File: src/rtl/ram_bist_controller.sv
// Single-port RAM BIST engine: writes pat(a) = a ^ seed to every address, reads it back and compares.
// Define RAM_BIST_INVERT_PASS_EN to add a second write/read pass using the inverted pattern.
module ram_bist_controller #(
    parameter int DATA_WIDTH = 4,
    parameter int ADDR_WIDTH = 4
) (
    input  logic                  clk,
    input  logic                  reset,
    input  logic                  start,
    input  logic [DATA_WIDTH-1:0] seed,
    output logic                  ram_we,
    output logic                  ram_re,
    output logic [ADDR_WIDTH-1:0] ram_addr,
    output logic [DATA_WIDTH-1:0] ram_din,
    input  logic [DATA_WIDTH-1:0] ram_dout,
    output logic                  busy,
    output logic                  done,
    output logic                  fail,
    output logic [ADDR_WIDTH:0]   err_count,
    output logic [ADDR_WIDTH-1:0] fail_addr
);

    localparam logic [2:0] IDLE      = 3'd0;
    localparam logic [2:0] WRITE     = 3'd1;
    localparam logic [2:0] READ      = 3'd2;
    localparam logic [2:0] DRAIN     = 3'd3;
    localparam logic [2:0] DONE      = 3'd4;
`ifdef RAM_BIST_INVERT_PASS_EN
    localparam logic [2:0] WRITE_INV = 3'd5;
    localparam logic [2:0] READ_INV  = 3'd6;
`endif

    logic [2:0]            state, state_n;
    logic [ADDR_WIDTH-1:0] cnt, cnt_n;
    logic [DATA_WIDTH-1:0] seed_q, seed_n;
    logic                  accept;
    logic                  wr_n, rd_n, inv_wr_n, rd_cur, inv_rd_cur;
    logic                  cmp_valid;
    logic [DATA_WIDTH-1:0] cmp_exp;
    logic [ADDR_WIDTH-1:0] cmp_addr;

    function automatic logic [DATA_WIDTH-1:0] pat(input logic [ADDR_WIDTH-1:0] a,
                                                  input logic [DATA_WIDTH-1:0] s);
        logic [DATA_WIDTH-1:0] ext;
        ext = DATA_WIDTH'(a);
        return ext ^ s;
    endfunction

    assign accept = (state == IDLE) && start;
    assign seed_n = accept ? seed : seed_q;

    always_comb begin
        state_n = state;
        cnt_n   = cnt;
        case (state)
            IDLE: begin
                if (start) begin
                    state_n = WRITE;
                    cnt_n   = '0;
                end
            end
            WRITE: begin
                cnt_n = cnt + 1'b1;
                if (&cnt) state_n = READ;
            end
            READ: begin
                cnt_n = cnt + 1'b1;
`ifdef RAM_BIST_INVERT_PASS_EN
                if (&cnt) state_n = WRITE_INV;
`else
                if (&cnt) state_n = DRAIN;
`endif
            end
`ifdef RAM_BIST_INVERT_PASS_EN
            WRITE_INV: begin
                cnt_n = cnt + 1'b1;
                if (&cnt) state_n = READ_INV;
            end
            READ_INV: begin
                cnt_n = cnt + 1'b1;
                if (&cnt) state_n = DRAIN;
            end
`endif
            DRAIN:   state_n = DONE;
            DONE:    state_n = IDLE;
            default: state_n = IDLE;
        endcase
    end

    // Outputs are registered from the next-state view so the bus matches the state each cycle.
`ifdef RAM_BIST_INVERT_PASS_EN
    assign wr_n       = (state_n == WRITE) || (state_n == WRITE_INV);
    assign rd_n       = (state_n == READ) || (state_n == READ_INV);
    assign inv_wr_n   = (state_n == WRITE_INV);
    assign rd_cur     = (state == READ) || (state == READ_INV);
    assign inv_rd_cur = (state == READ_INV);
`else
    assign wr_n       = (state_n == WRITE);
    assign rd_n       = (state_n == READ);
    assign inv_wr_n   = 1'b0;
    assign rd_cur     = (state == READ);
    assign inv_rd_cur = 1'b0;
`endif

    always_ff @(posedge clk or posedge reset) begin
        if (reset) begin
            state     <= IDLE;
            cnt       <= '0;
            seed_q    <= '0;
            ram_we    <= 1'b0;
            ram_re    <= 1'b0;
            ram_addr  <= '0;
            ram_din   <= '0;
            busy      <= 1'b0;
            done      <= 1'b0;
            fail      <= 1'b0;
            err_count <= '0;
            fail_addr <= '0;
            cmp_valid <= 1'b0;
            cmp_exp   <= '0;
            cmp_addr  <= '0;
        end else begin
            state    <= state_n;
            cnt      <= cnt_n;
            seed_q   <= seed_n;
            ram_we   <= wr_n;
            ram_re   <= rd_n;
            ram_addr <= (wr_n || rd_n) ? cnt_n : '0;
            ram_din  <= wr_n ? (pat(cnt_n, seed_n) ^ {DATA_WIDTH{inv_wr_n}}) : '0;
            busy     <= (state_n != IDLE) && (state_n != DONE);
            done     <= (state_n == DONE);
            // Read data returns one cycle after issue; carry the expectation alongside it.
            cmp_valid <= rd_cur;
            cmp_exp   <= pat(cnt, seed_q) ^ {DATA_WIDTH{inv_rd_cur}};
            cmp_addr  <= cnt;
            if (accept) begin
                fail      <= 1'b0;
                err_count <= '0;
                fail_addr <= '0;
            end else if (cmp_valid && (ram_dout != cmp_exp)) begin
                fail <= 1'b1;
                if (!(&err_count)) err_count <= err_count + 1'b1;
                if (!fail) fail_addr <= cmp_addr;
            end
        end
    end

endmodule

File: config.mk
export PLATFORM = asap7
export DESIGN_NAME = ram_bist_controller
export DESIGN_NICKNAME = d
export VERILOG_FILES = /design/src/rtl/ram_bist_controller.sv
export SDC_FILE = /design/constraint.sdc
export NUM_CORES = 1
export LEC_CHECK = 0
export ABC_CLOCK_PERIOD_IN_PS = 580
export BUFFER_PORTS_ARGS = -buffer_cell BUFx2_ASAP7_75t_R
export CAP_MARGIN = 20
export CORE_UTILIZATION = 60
export CORNER = TC
export CTS_BUF_LIST = BUFx4_ASAP7_75t_R BUFx8_ASAP7_75t_R BUFx16f_ASAP7_75t_R
export CTS_CLUSTER_DIAMETER = 15
export CTS_CLUSTER_SIZE = 30
export DETAILED_ROUTE_END_ITERATION = 6
export GPL_TIMING_DRIVEN = 0
export PLACE_DENSITY = 0.85
export RECOVER_POWER = 100
export SLEW_MARGIN = 25
export SYNTH_ARGS = -nofsm -noshare
export SYNTH_HDL_FRONTEND = slang
export SYNTH_SLANG_ARGS = --single-unit
export TNS_END_PERCENT = 100
File: constraint.sdc
# times in ps, capacitances in fF
create_clock -name clk -period 580 [get_ports clk]
set_clock_uncertainty 15 [all_clocks]
set_input_delay 0 -clock clk [delete_from_list [all_inputs] [get_ports clk]]
set_output_delay 0 -clock clk [all_outputs]
set_load 0.5 [all_outputs]
==> out/metrics.cfg, run 1 <==
[floorplanning]
die_w_um=8.686
start_util_pct=62.33
core_um2=43.04
fp.dieH_um=8.686
row_count=24
die_area_um2=75.45
ios=33

[global_route]
grt_pass1_wl_um=688
grt_max_degree=22
track_usage_pct=7.245
grt_overflow=0
grt_pass1_vias=1619

[place]
portBuffers=32
placed_cells=289
place.gp.congestion=0.5082
hpwl_um=294.7
pre_cts_slack_ps=288.0

[cts]
postCtsResizedCells=0
tritoncts=done
clk_pin_slew_ps=23
clock_sinks=41
clk_latency_ps=55
htree_levels=2
cts_buffer_depth=2
cts-buffers-inserted=5
post-cts-setup-buffers=0
cts-hold-fix-buffers=19
root_buffer=BUFx4

[worst_setup_path]
required_ps=603
cp-end-kind=register
cp-start-kind=register
arrival_ps=339
path_class=reg -> reg
cp_max_fo=10

[sta]
period_share_pct=54.35
finalSetupViolCount=0
holdWs_ps=5.600
rsz0062_at_grt=no
worst_pin_slew_ps=90.26
finalSetupTns_ps=0
slew_violations=0
worst_slew_margin_rel_pct=71.79
setup_ws_ps=264.8
period_needed_ps=315.2
max_freq_ghz=3.172
hold_viol=0

[synth]
netlist.area_leader.share_pct=57.93
syn_avg_cell_area_um2=0.1597
syn_area_um2=26.83
synth_top_area_cell=DFFASRHQNx1
yosysMostFrequentCell=DFFASRHQNx1
ys_top_cells_by_count=DFFASRHQNx1, INVx1, XOR2x2
ys_seq_area_share_pct=57.93
ys_types=27
netlist_instances=168
ys.flop_type=DFFASRHQNx1
ys_top_cells_by_area=DFFASRHQNx1, XOR2x2, INVx1
async_flop_share_pct=100.0
ys_ff_latch=41
yosys_warnings=1

[layout]
multi_input_area_um2=8.908
area_growth_syn_to_layout_pct=28.15
nFillCells=215
stdcell_count=316
nNetsFinal=278
num_antenna_cells=0
regArea_um2=15.54
layout-drive-gt1-share_pct=37.31

[route]
drtAntennaViolNets=0
drt_iter0_drc=9
wl_um=407
vias=1707
firstDrtPassIters=3
viasPerCell=5.402
route.detailed.drc=0
routedWlPerCell_um=1.288

[power]
power_mw=0.3449
irDropWorstVdd_mv=2.001
leakage_nw=22.66
cellPowerDensity_nw_per_um2=10030

[min_path]
hp-class=in -> reg

[job]
cap_violations=0

[status]
status=finished clean

[cells in the final DEF (no fill, tap or decap), drive strengths merged]
master,synthesis,layout
BUF,6,66
DFFASRHQN,41,41
TIEHI,1,41
INV,38,38
XOR2,14,14
AO21,10,10
AND3,8,8
NOR2,7,7
AND2,7,7
OR3,6,6
NAND2,6,6
OA211,5,5
OAI21,4,4
OA21,4,4
AND4,4,4
OR2,2,2
OR4,2,2
AOI21,1,1
NAND3,1,1
AO32,1,1
[per-stage QoR]
stage / area [µm²] / util (%)
CTS: 34.76 / 80.76
detailed placement: 32.56 / 75.64
finish: 34.38 / 79.88
global route: 34.38 / 79.88
global placement: 32.31 / 75.07
floorplan: 28.58 / -
[kinds of logic (layout without fill, tap and decap cells)]
logic type | count (synthesis) | count (layout) | share of synthesized area, %
other | 1 | 41 | 0.1630
xor gates and xnor gates | 14 | 14 | 8.533
AOI/OAI and AO/OA | 25 | 25 | 9.837
and+or+nand+nor | 43 | 43 | 15.00
DFF | 41 | 41 | 57.93
buffers and inverters | 44 | 104 | 8.533
[layer usage]
layer	track usage (%)	wire, µm
M5	2.998	17
M4	2.053	29
M6	0	0
M3	16.31	235
M2	13.84	124
M7	0	0
[registers in the layout, summed over array words and instances, names as in the netlist]
name and cells:
busy 1, cmp_addr 4, cmp_exp 4, cmp_valid 1
cnt 4, done 1, err_count 5, fail 1
fail_addr 4, ram_addr 4, ram_din 4, ram_re 1
ram_we 1, seed_q 4, state 2
[report_power, final]
part	total, mW	internal, mW	switching [mW]
combinational	0.156	0.0931	0.0625
clock	0.0493	0.0247	0.0247
sequential	0.140	0.120	0.0200
total	0.345	0.238	0.107
[critical path: stages, from the launching register on]
cell and delay [ps]:
DFFASRHQNx1 87, AND4x1 53, BUFx2 43, NOR2x1 17, AO21x2 29, XOR2x2 32
AND2x2 19
[worst paths after layout]
kind	depth (start not counted)	from	to	slack, ps
worst max-delay path	6	state[0]	ram_din[0]	265
worst min-delay path	5	start	cnt[2]	6
worst max register to register	6	state[0]	ram_din[0]	265
worst min register to register	1	err_count[4]	err_count[4]	47
max in group asynchronous	6	reset	ram_din[3]	506
min in group asynchronous	6	reset	cmp_addr[3]	16
[final cells by class]
| type | instances | area share, % |
|---|---|---|
| flip-flops and latches | 41 | 45.21 |
| multi-input cells | 82 | 25.91 |
| repair buffers | 52 | 11.03 |
| tie cells | 41 | 5.216 |
| inverters | 38 | 4.835 |
| well taps | 48 | 4.071 |
| clock buffers | 8 | 2.375 |
| plain buffers | 6 | 1.357 |
No activity file was read; power rests on OpenSTA's default activity.
==> run 2, diff against run 1 <==
ABC_AREA = 1   (was not set)
ABC_CLOCK_PERIOD_IN_PS = 300   (was 580)
CORE_UTILIZATION = 58   (was 60)
PLACE_DENSITY = 0.82   (was 0.85)
clock period = 300 ps   (was 580 ps; I/O delays follow)
==> run 2 against run 1 <==
Net effect:
- cell area grew 13%
- critical endpoint is now ram_din[2]
- synthesized cell count grew 24%
- via count grew 14%
- maximum frequency grew 10%
- synthesized area grew 19%
- largest power group unchanged
==> out/metrics.cfg, run 2 <==
[sta]
period_needed_ps=286.1
finalSetupTns_ps=0
holdWs_ps=3.195
worst_slew_margin_rel_pct=69.37
rsz0062_at_grt=no
hold_viol=0
max_freq_ghz=3.495
slew_violations=0
worst_pin_slew_ps=98.02
finalSetupViolCount=0
period_share_pct=95.37

[status]
status=finished clean

[layout]
final_common_cell=BUFx2
final_cell_mix=BUFx2, INVx1, DFFASRHQNx1, TIEHIx1, NAND2x1
layout-drive-gt1-share_pct=31.60
largest-register=err_count
num_antenna_cells=0
postLayoutCoreUtil_pct=72.63
stdcell_count=361
nNetsFinal=319
nFillCells=277
largest_reg_flops=5
area_growth_syn_to_layout_pct=22.28
post-route-cell-area_um2=38.88

[synth]
yosys_warnings=1
ys.flop_type=DFFASRHQNx1
ys_top_cells_by_area=DFFASRHQNx1, NAND2x1, XOR2x2
syn_avg_cell_area_um2=0.1521
ys_ff_latch=41
async_flop_share_pct=100.0
ys_types=23
ys_seq_area_share_pct=48.88
ys_top_cells_by_count=DFFASRHQNx1, INVx1, NAND2x1
yosysMostFrequentCell=DFFASRHQNx1
netlist.area_leader.share_pct=48.88
synth_top_area_cell=DFFASRHQNx1
netlist_instances=209
syn_area_um2=31.80

[floorplanning]
ios=33
start_util_pct=59.40
die_area_um2=88.44
fp.dieH_um=9.404
die_w_um=9.404
row_count=27
core_um2=53.54

[worst_setup_path]
cp_max_fo=5
cp-end-kind=register
path_class=reg -> reg
required_ps=324
arrival_ps=310
reg2reg_from=cnt[1]
cp-start-kind=register
crit_start=cnt[1]

[cts]
cts-buffers-inserted=5
clk_pin_slew_ps=23
root_buffer=BUFx4
clock_sinks=41
cts_buffer_depth=2
tritoncts=done
clk_latency_ps=55
htree_levels=2
postCtsResizedCells=0

[global_route]
grt_pass1_wl_um=792
grt_max_degree=24
grt_overflow=0
grt_pass1_vias=1873
track_usage_pct=7.073

[min_path]
hp-class=in -> reg
hold_start=seed[2]

[place]
place.gp.congestion=0.5332
placed_area_um2=37.67
hpwl_um=358.1
placed_cells=336
portBuffers=32

[route]
m2Wirelength_um=152
routedWlPerCell_um=1.271
drt_iter0_drc=34
firstDrtPassIters=3
route.detailed.drc=0
vias=1950
viasPerCell=5.402
wl_m4_um=42
drtAntennaViolNets=0
routed-wl-m3_um=248
wl_um=459

[job]
cap_violations=0

[power]
leakage_nw=24.90
irDropWorstVdd_mv=3.910
cellPowerDensity_nw_per_um2=19410

[run 2: cell count changes after synthesis, sizes merged, moves of 4 or more]
cell,previous run,this run
INV,38,45
AND4,4,0
NOR2,7,20
AOI21,1,13
OA211,5,0
OAI21,4,12
NAND3,1,7
OR3,6,0
AND3,8,1
NAND2,6,28
[run 2: final timing paths]
| path | to | slack, ps | cells past startpoint |
|---|---|---|---|
| max in group asynchronous | seed_q[0] | 206 | 7 |
| hold / removal | seed_q[2] | 3 | 5 |
| setup reg to reg | ram_din[2] | 14 | 8 |
| setup / recovery | ram_din[2] | 14 | 8 |
| hold reg to reg | fail_addr[0] | 55 | 3 |
| min in group asynchronous | ram_addr[2] | 29 | 7 |
[run 2: kinds of logic after synthesis]
| logic type | Yosys count | synth area share (%) |
|---|---|---|
| simple gates | 63 | 21.46 |
| buf+inv | 51 | 8.987 |
| flops | 41 | 48.88 |
| compound gates | 38 | 12.98 |
| xor+xnor | 15 | 7.565 |
| other cells | 1 | 0.1376 |
[run 2: per-stage QoR]
stage | setup WS (ps) | power, mW
final | 13.89 | 0.7548
after global routing | 1.728 | 0.7850
after CTS | 12.51 | 0.7732
after detailed placement | 13.79 | 0.6869
after global placement | 15.80 | 0.6801
after floorplan | 28.44 | 0.6222
[run 2: critical path, cell delays in order (launching register included)]
cell,delay [ps]
DFFASRHQNx1,86
NOR2x2,29
NAND2x1,23
NOR2x1,18
OA21x2,25
BUFx2,30
INVx2,15
OAI21x1,16
NOR2x2,11
[run 2: power by group]
group | internal [mW] | switching [mW] | leakage, nW
combinational | 0.186 | 0.209 | 17.4
sequential | 0.241 | 0.0383 | 6.84
clock | 0.0313 | 0.0487 | 0.648
total | 0.459 | 0.296 | 24.9
[run 2: layout make-up]
type | instances | area [µm²] | share of cell area (%)
inverters | 45 | 2.012 | 5.174
multi-input cells | 116 | 12.98 | 33.37
repair buffers | 52 | 3.791 | 9.749
clock inverters | 1 | 0.05832 | 0.1500
plain buffers | 6 | 0.6269 | 1.612
flip-flops and latches | 41 | 15.54 | 39.97
well taps | 54 | 1.575 | 4.049
tie cells | 41 | 1.793 | 4.612
clock buffers | 5 | 0.5103 | 1.312
[run 2: per-layer routing]
| metal | global-route usage (%) | part of all wire (%) |
|---|---|---|
| M2 | 13.66 | 33 |
| M3 | 15.63 | 54 |
| M7 | 0 | 0 |
| M6 | 0 | 0 |
| M4 | 2.748 | 9.2 |
| M5 | 2.288 | 3.5 |
[run 2: timing repair]
| action | in CTS | in global routing |
|---|---|---|
| hold buffers | 19 | 0 |
| setup buffers | 0 | 0 |
| hold endpoints to repair | 32 | 0 |
==> run 3, diff against run 2 <==
CORE_ASPECT_RATIO = 1.1   (was not set)
==> run 3 against run 2 <==
Net effect:
- wire length is 3.3% higher
- register-to-register slack is essentially flat
- maximum frequency is 0.37% lower
- highest routed layer unchanged
- die area about the same
- first-iteration DRC count decreased by 35%
- sequential power about the same
- critical path type unchanged
- combinational power hardly changed
- largest power group unchanged
- setup slack got worse by 1.1 ps
- worst hold slack worse by 0.31 ps
- sequential share of layout area decreased by 0.46 points
==> out/metrics.cfg, run 3 (synthesized netlist as in run 2, its figures left out) <==
[status]
status=finished clean

[route]
drtAntennaViolNets=0
firstDrtPassIters=3
viasPerCell=5.210
wl_um=474
drt_iter0_drc=22
routedWlPerCell_um=1.292
route.detailed.drc=0
vias=1912

[cts]
post-cts-setup-buffers=0
htree_levels=2
root_buffer=BUFx4
clk_pin_slew_ps=23
postCtsResizedCells=0
clk_latency_ps=56
clock_sinks=41
tritoncts=done
cts_buffer_depth=2
cts-hold-fix-buffers=20
cts-buffers-inserted=5

[place]
portBuffers=32
pre_cts_slack_ps=13.15
hpwl_um=376.3
place.gp.congestion=0.5098

[sta]
worst_slew_margin_rel_pct=69.84
period_needed_ps=287.2
setup_ws_ps=12.82
hold_viol=0
worst_pin_slew_ps=96.53
finalSetupTns_ps=0
rsz0062_at_grt=no
period_share_pct=95.73
finalSetupViolCount=0
max_freq_ghz=3.482
slew_violations=0

[layout]
num_antenna_cells=0
area_growth_syn_to_layout_pct=23.70
final_common_cell=BUFx2
final_cell_mix=BUFx2, INVx1, DFFASRHQNx1, TIEHIx1, NAND2x1
largest_reg_flops=5
layout-drive-gt1-share_pct=32.48
nNetsFinal=321
largest-register=err_count

[global_route]
grt_busiest_layer=M3
grt_max_degree=18
track_usage_pct=7.371
grt_pass1_vias=1887
globalRoutem4Util_pct=2.272
grt_pass1_wl_um=823
grt_overflow=0
use_m2_pct=14.07
grt_util_m3_pct=16.54

[floorplanning]
row_count=28
fp.dieH_um=9.765
die_w_um=9.059
core_um2=53.07
ios=33
start_util_pct=59.92
die_area_um2=88.46

[worst_setup_path]
crit_family=flip-flops
path_cells=NOR2x2, NAND2x1, NOR2x1, OA21x2, BUFx2, INVx2, OAI21x1, NOR2x2
cp_max_fo=5
path_class=reg -> reg
arrival_ps=311
slowest_stage=DFFASRHQNx1
cp-end-kind=register
required_ps=324
slowest_delay_ps=86
cpMostUsedCell=NOR2x2
cp-start-kind=register
crit_buf_inv=2

[power]
cellPowerDensity_nw_per_um2=19680
irDropWorstVdd_mv=3.757
leakage_nw=25.34

[job]
cap_violations=0

[min_path]
hp-class=in -> reg

run 3: cell types whose count changed in the layout (fill, tap and decap cells not counted), sizes merged:
cell	change
BUF	+4
run 3: layout make-up:
type                            instances  area, µm²
Tap cell                               56      1.633
Timing Repair Buffer                   54      3.937
Buffer                                  6     0.5832
Clock inverter                          1    0.07290
Inverter                               45      2.012
Fill cell                             288      13.73
Multi-Input combinational cell        116      12.98
Tie cell                               41      1.793
Sequential cell                        41      15.54
Clock buffer                            7     0.7873
run 3: power by group:
| part | internal (mW) | switching, mW | total (mW) |
|---|---|---|---|
| Combinational | 0.185 | 0.211 | 0.396 |
| Clock | 0.0485 | 0.0508 | 0.0993 |
| Sequential | 0.241 | 0.0379 | 0.279 |
run 3: metal layers:
layer	wire, µm	share of wire (%)	up-vias
M6	0	0	0
M1	-	-	782
M4	34	7.2	24
M3	268	57	72
M7	0	0	-
M2	151	32	1034
M5	20	4.2	0
run 3: path summary, 6_finish.rpt:
path                               from  cells past startpoint  slack, ps      endpoint
max in group asynchronous         reset                      8        153    ram_din[0]
min in group asynchronous         reset                      7         23  err_count[0]
hold / removal              ram_dout[1]                      7          3  err_count[0]
setup / recovery                 cnt[1]                      8         13    ram_din[2]
setup reg to reg                 cnt[1]                      8         13    ram_din[2]
hold reg to reg            fail_addr[0]                      3         55  fail_addr[0]
run 3: per-stage QoR:
step	utilization [%]	cell area, µm²	power (mW)	hold slack (ps)	cells
6_report	74.12	39.34	0.7743	2.882	367
2_1_floorplan	-	33.55	0.6222	-4.478	249
5_1_grt	74.12	39.34	0.8064	6.458	367
4_1_cts	75.85	40.26	0.7960	2.059	367
3_3_place_gp	70.69	37.51	0.6805	14.20	337
3_5_place_dp	71.48	37.94	0.6891	-2.408	339
run 3: worst min-delay path, delay by kind of cell:
family | cells | cell delay [ps]
buf+inv | 1 | 14
xor+xnor | 1 | 23
simple gates | 3 | 28
compound gates | 2 | 25
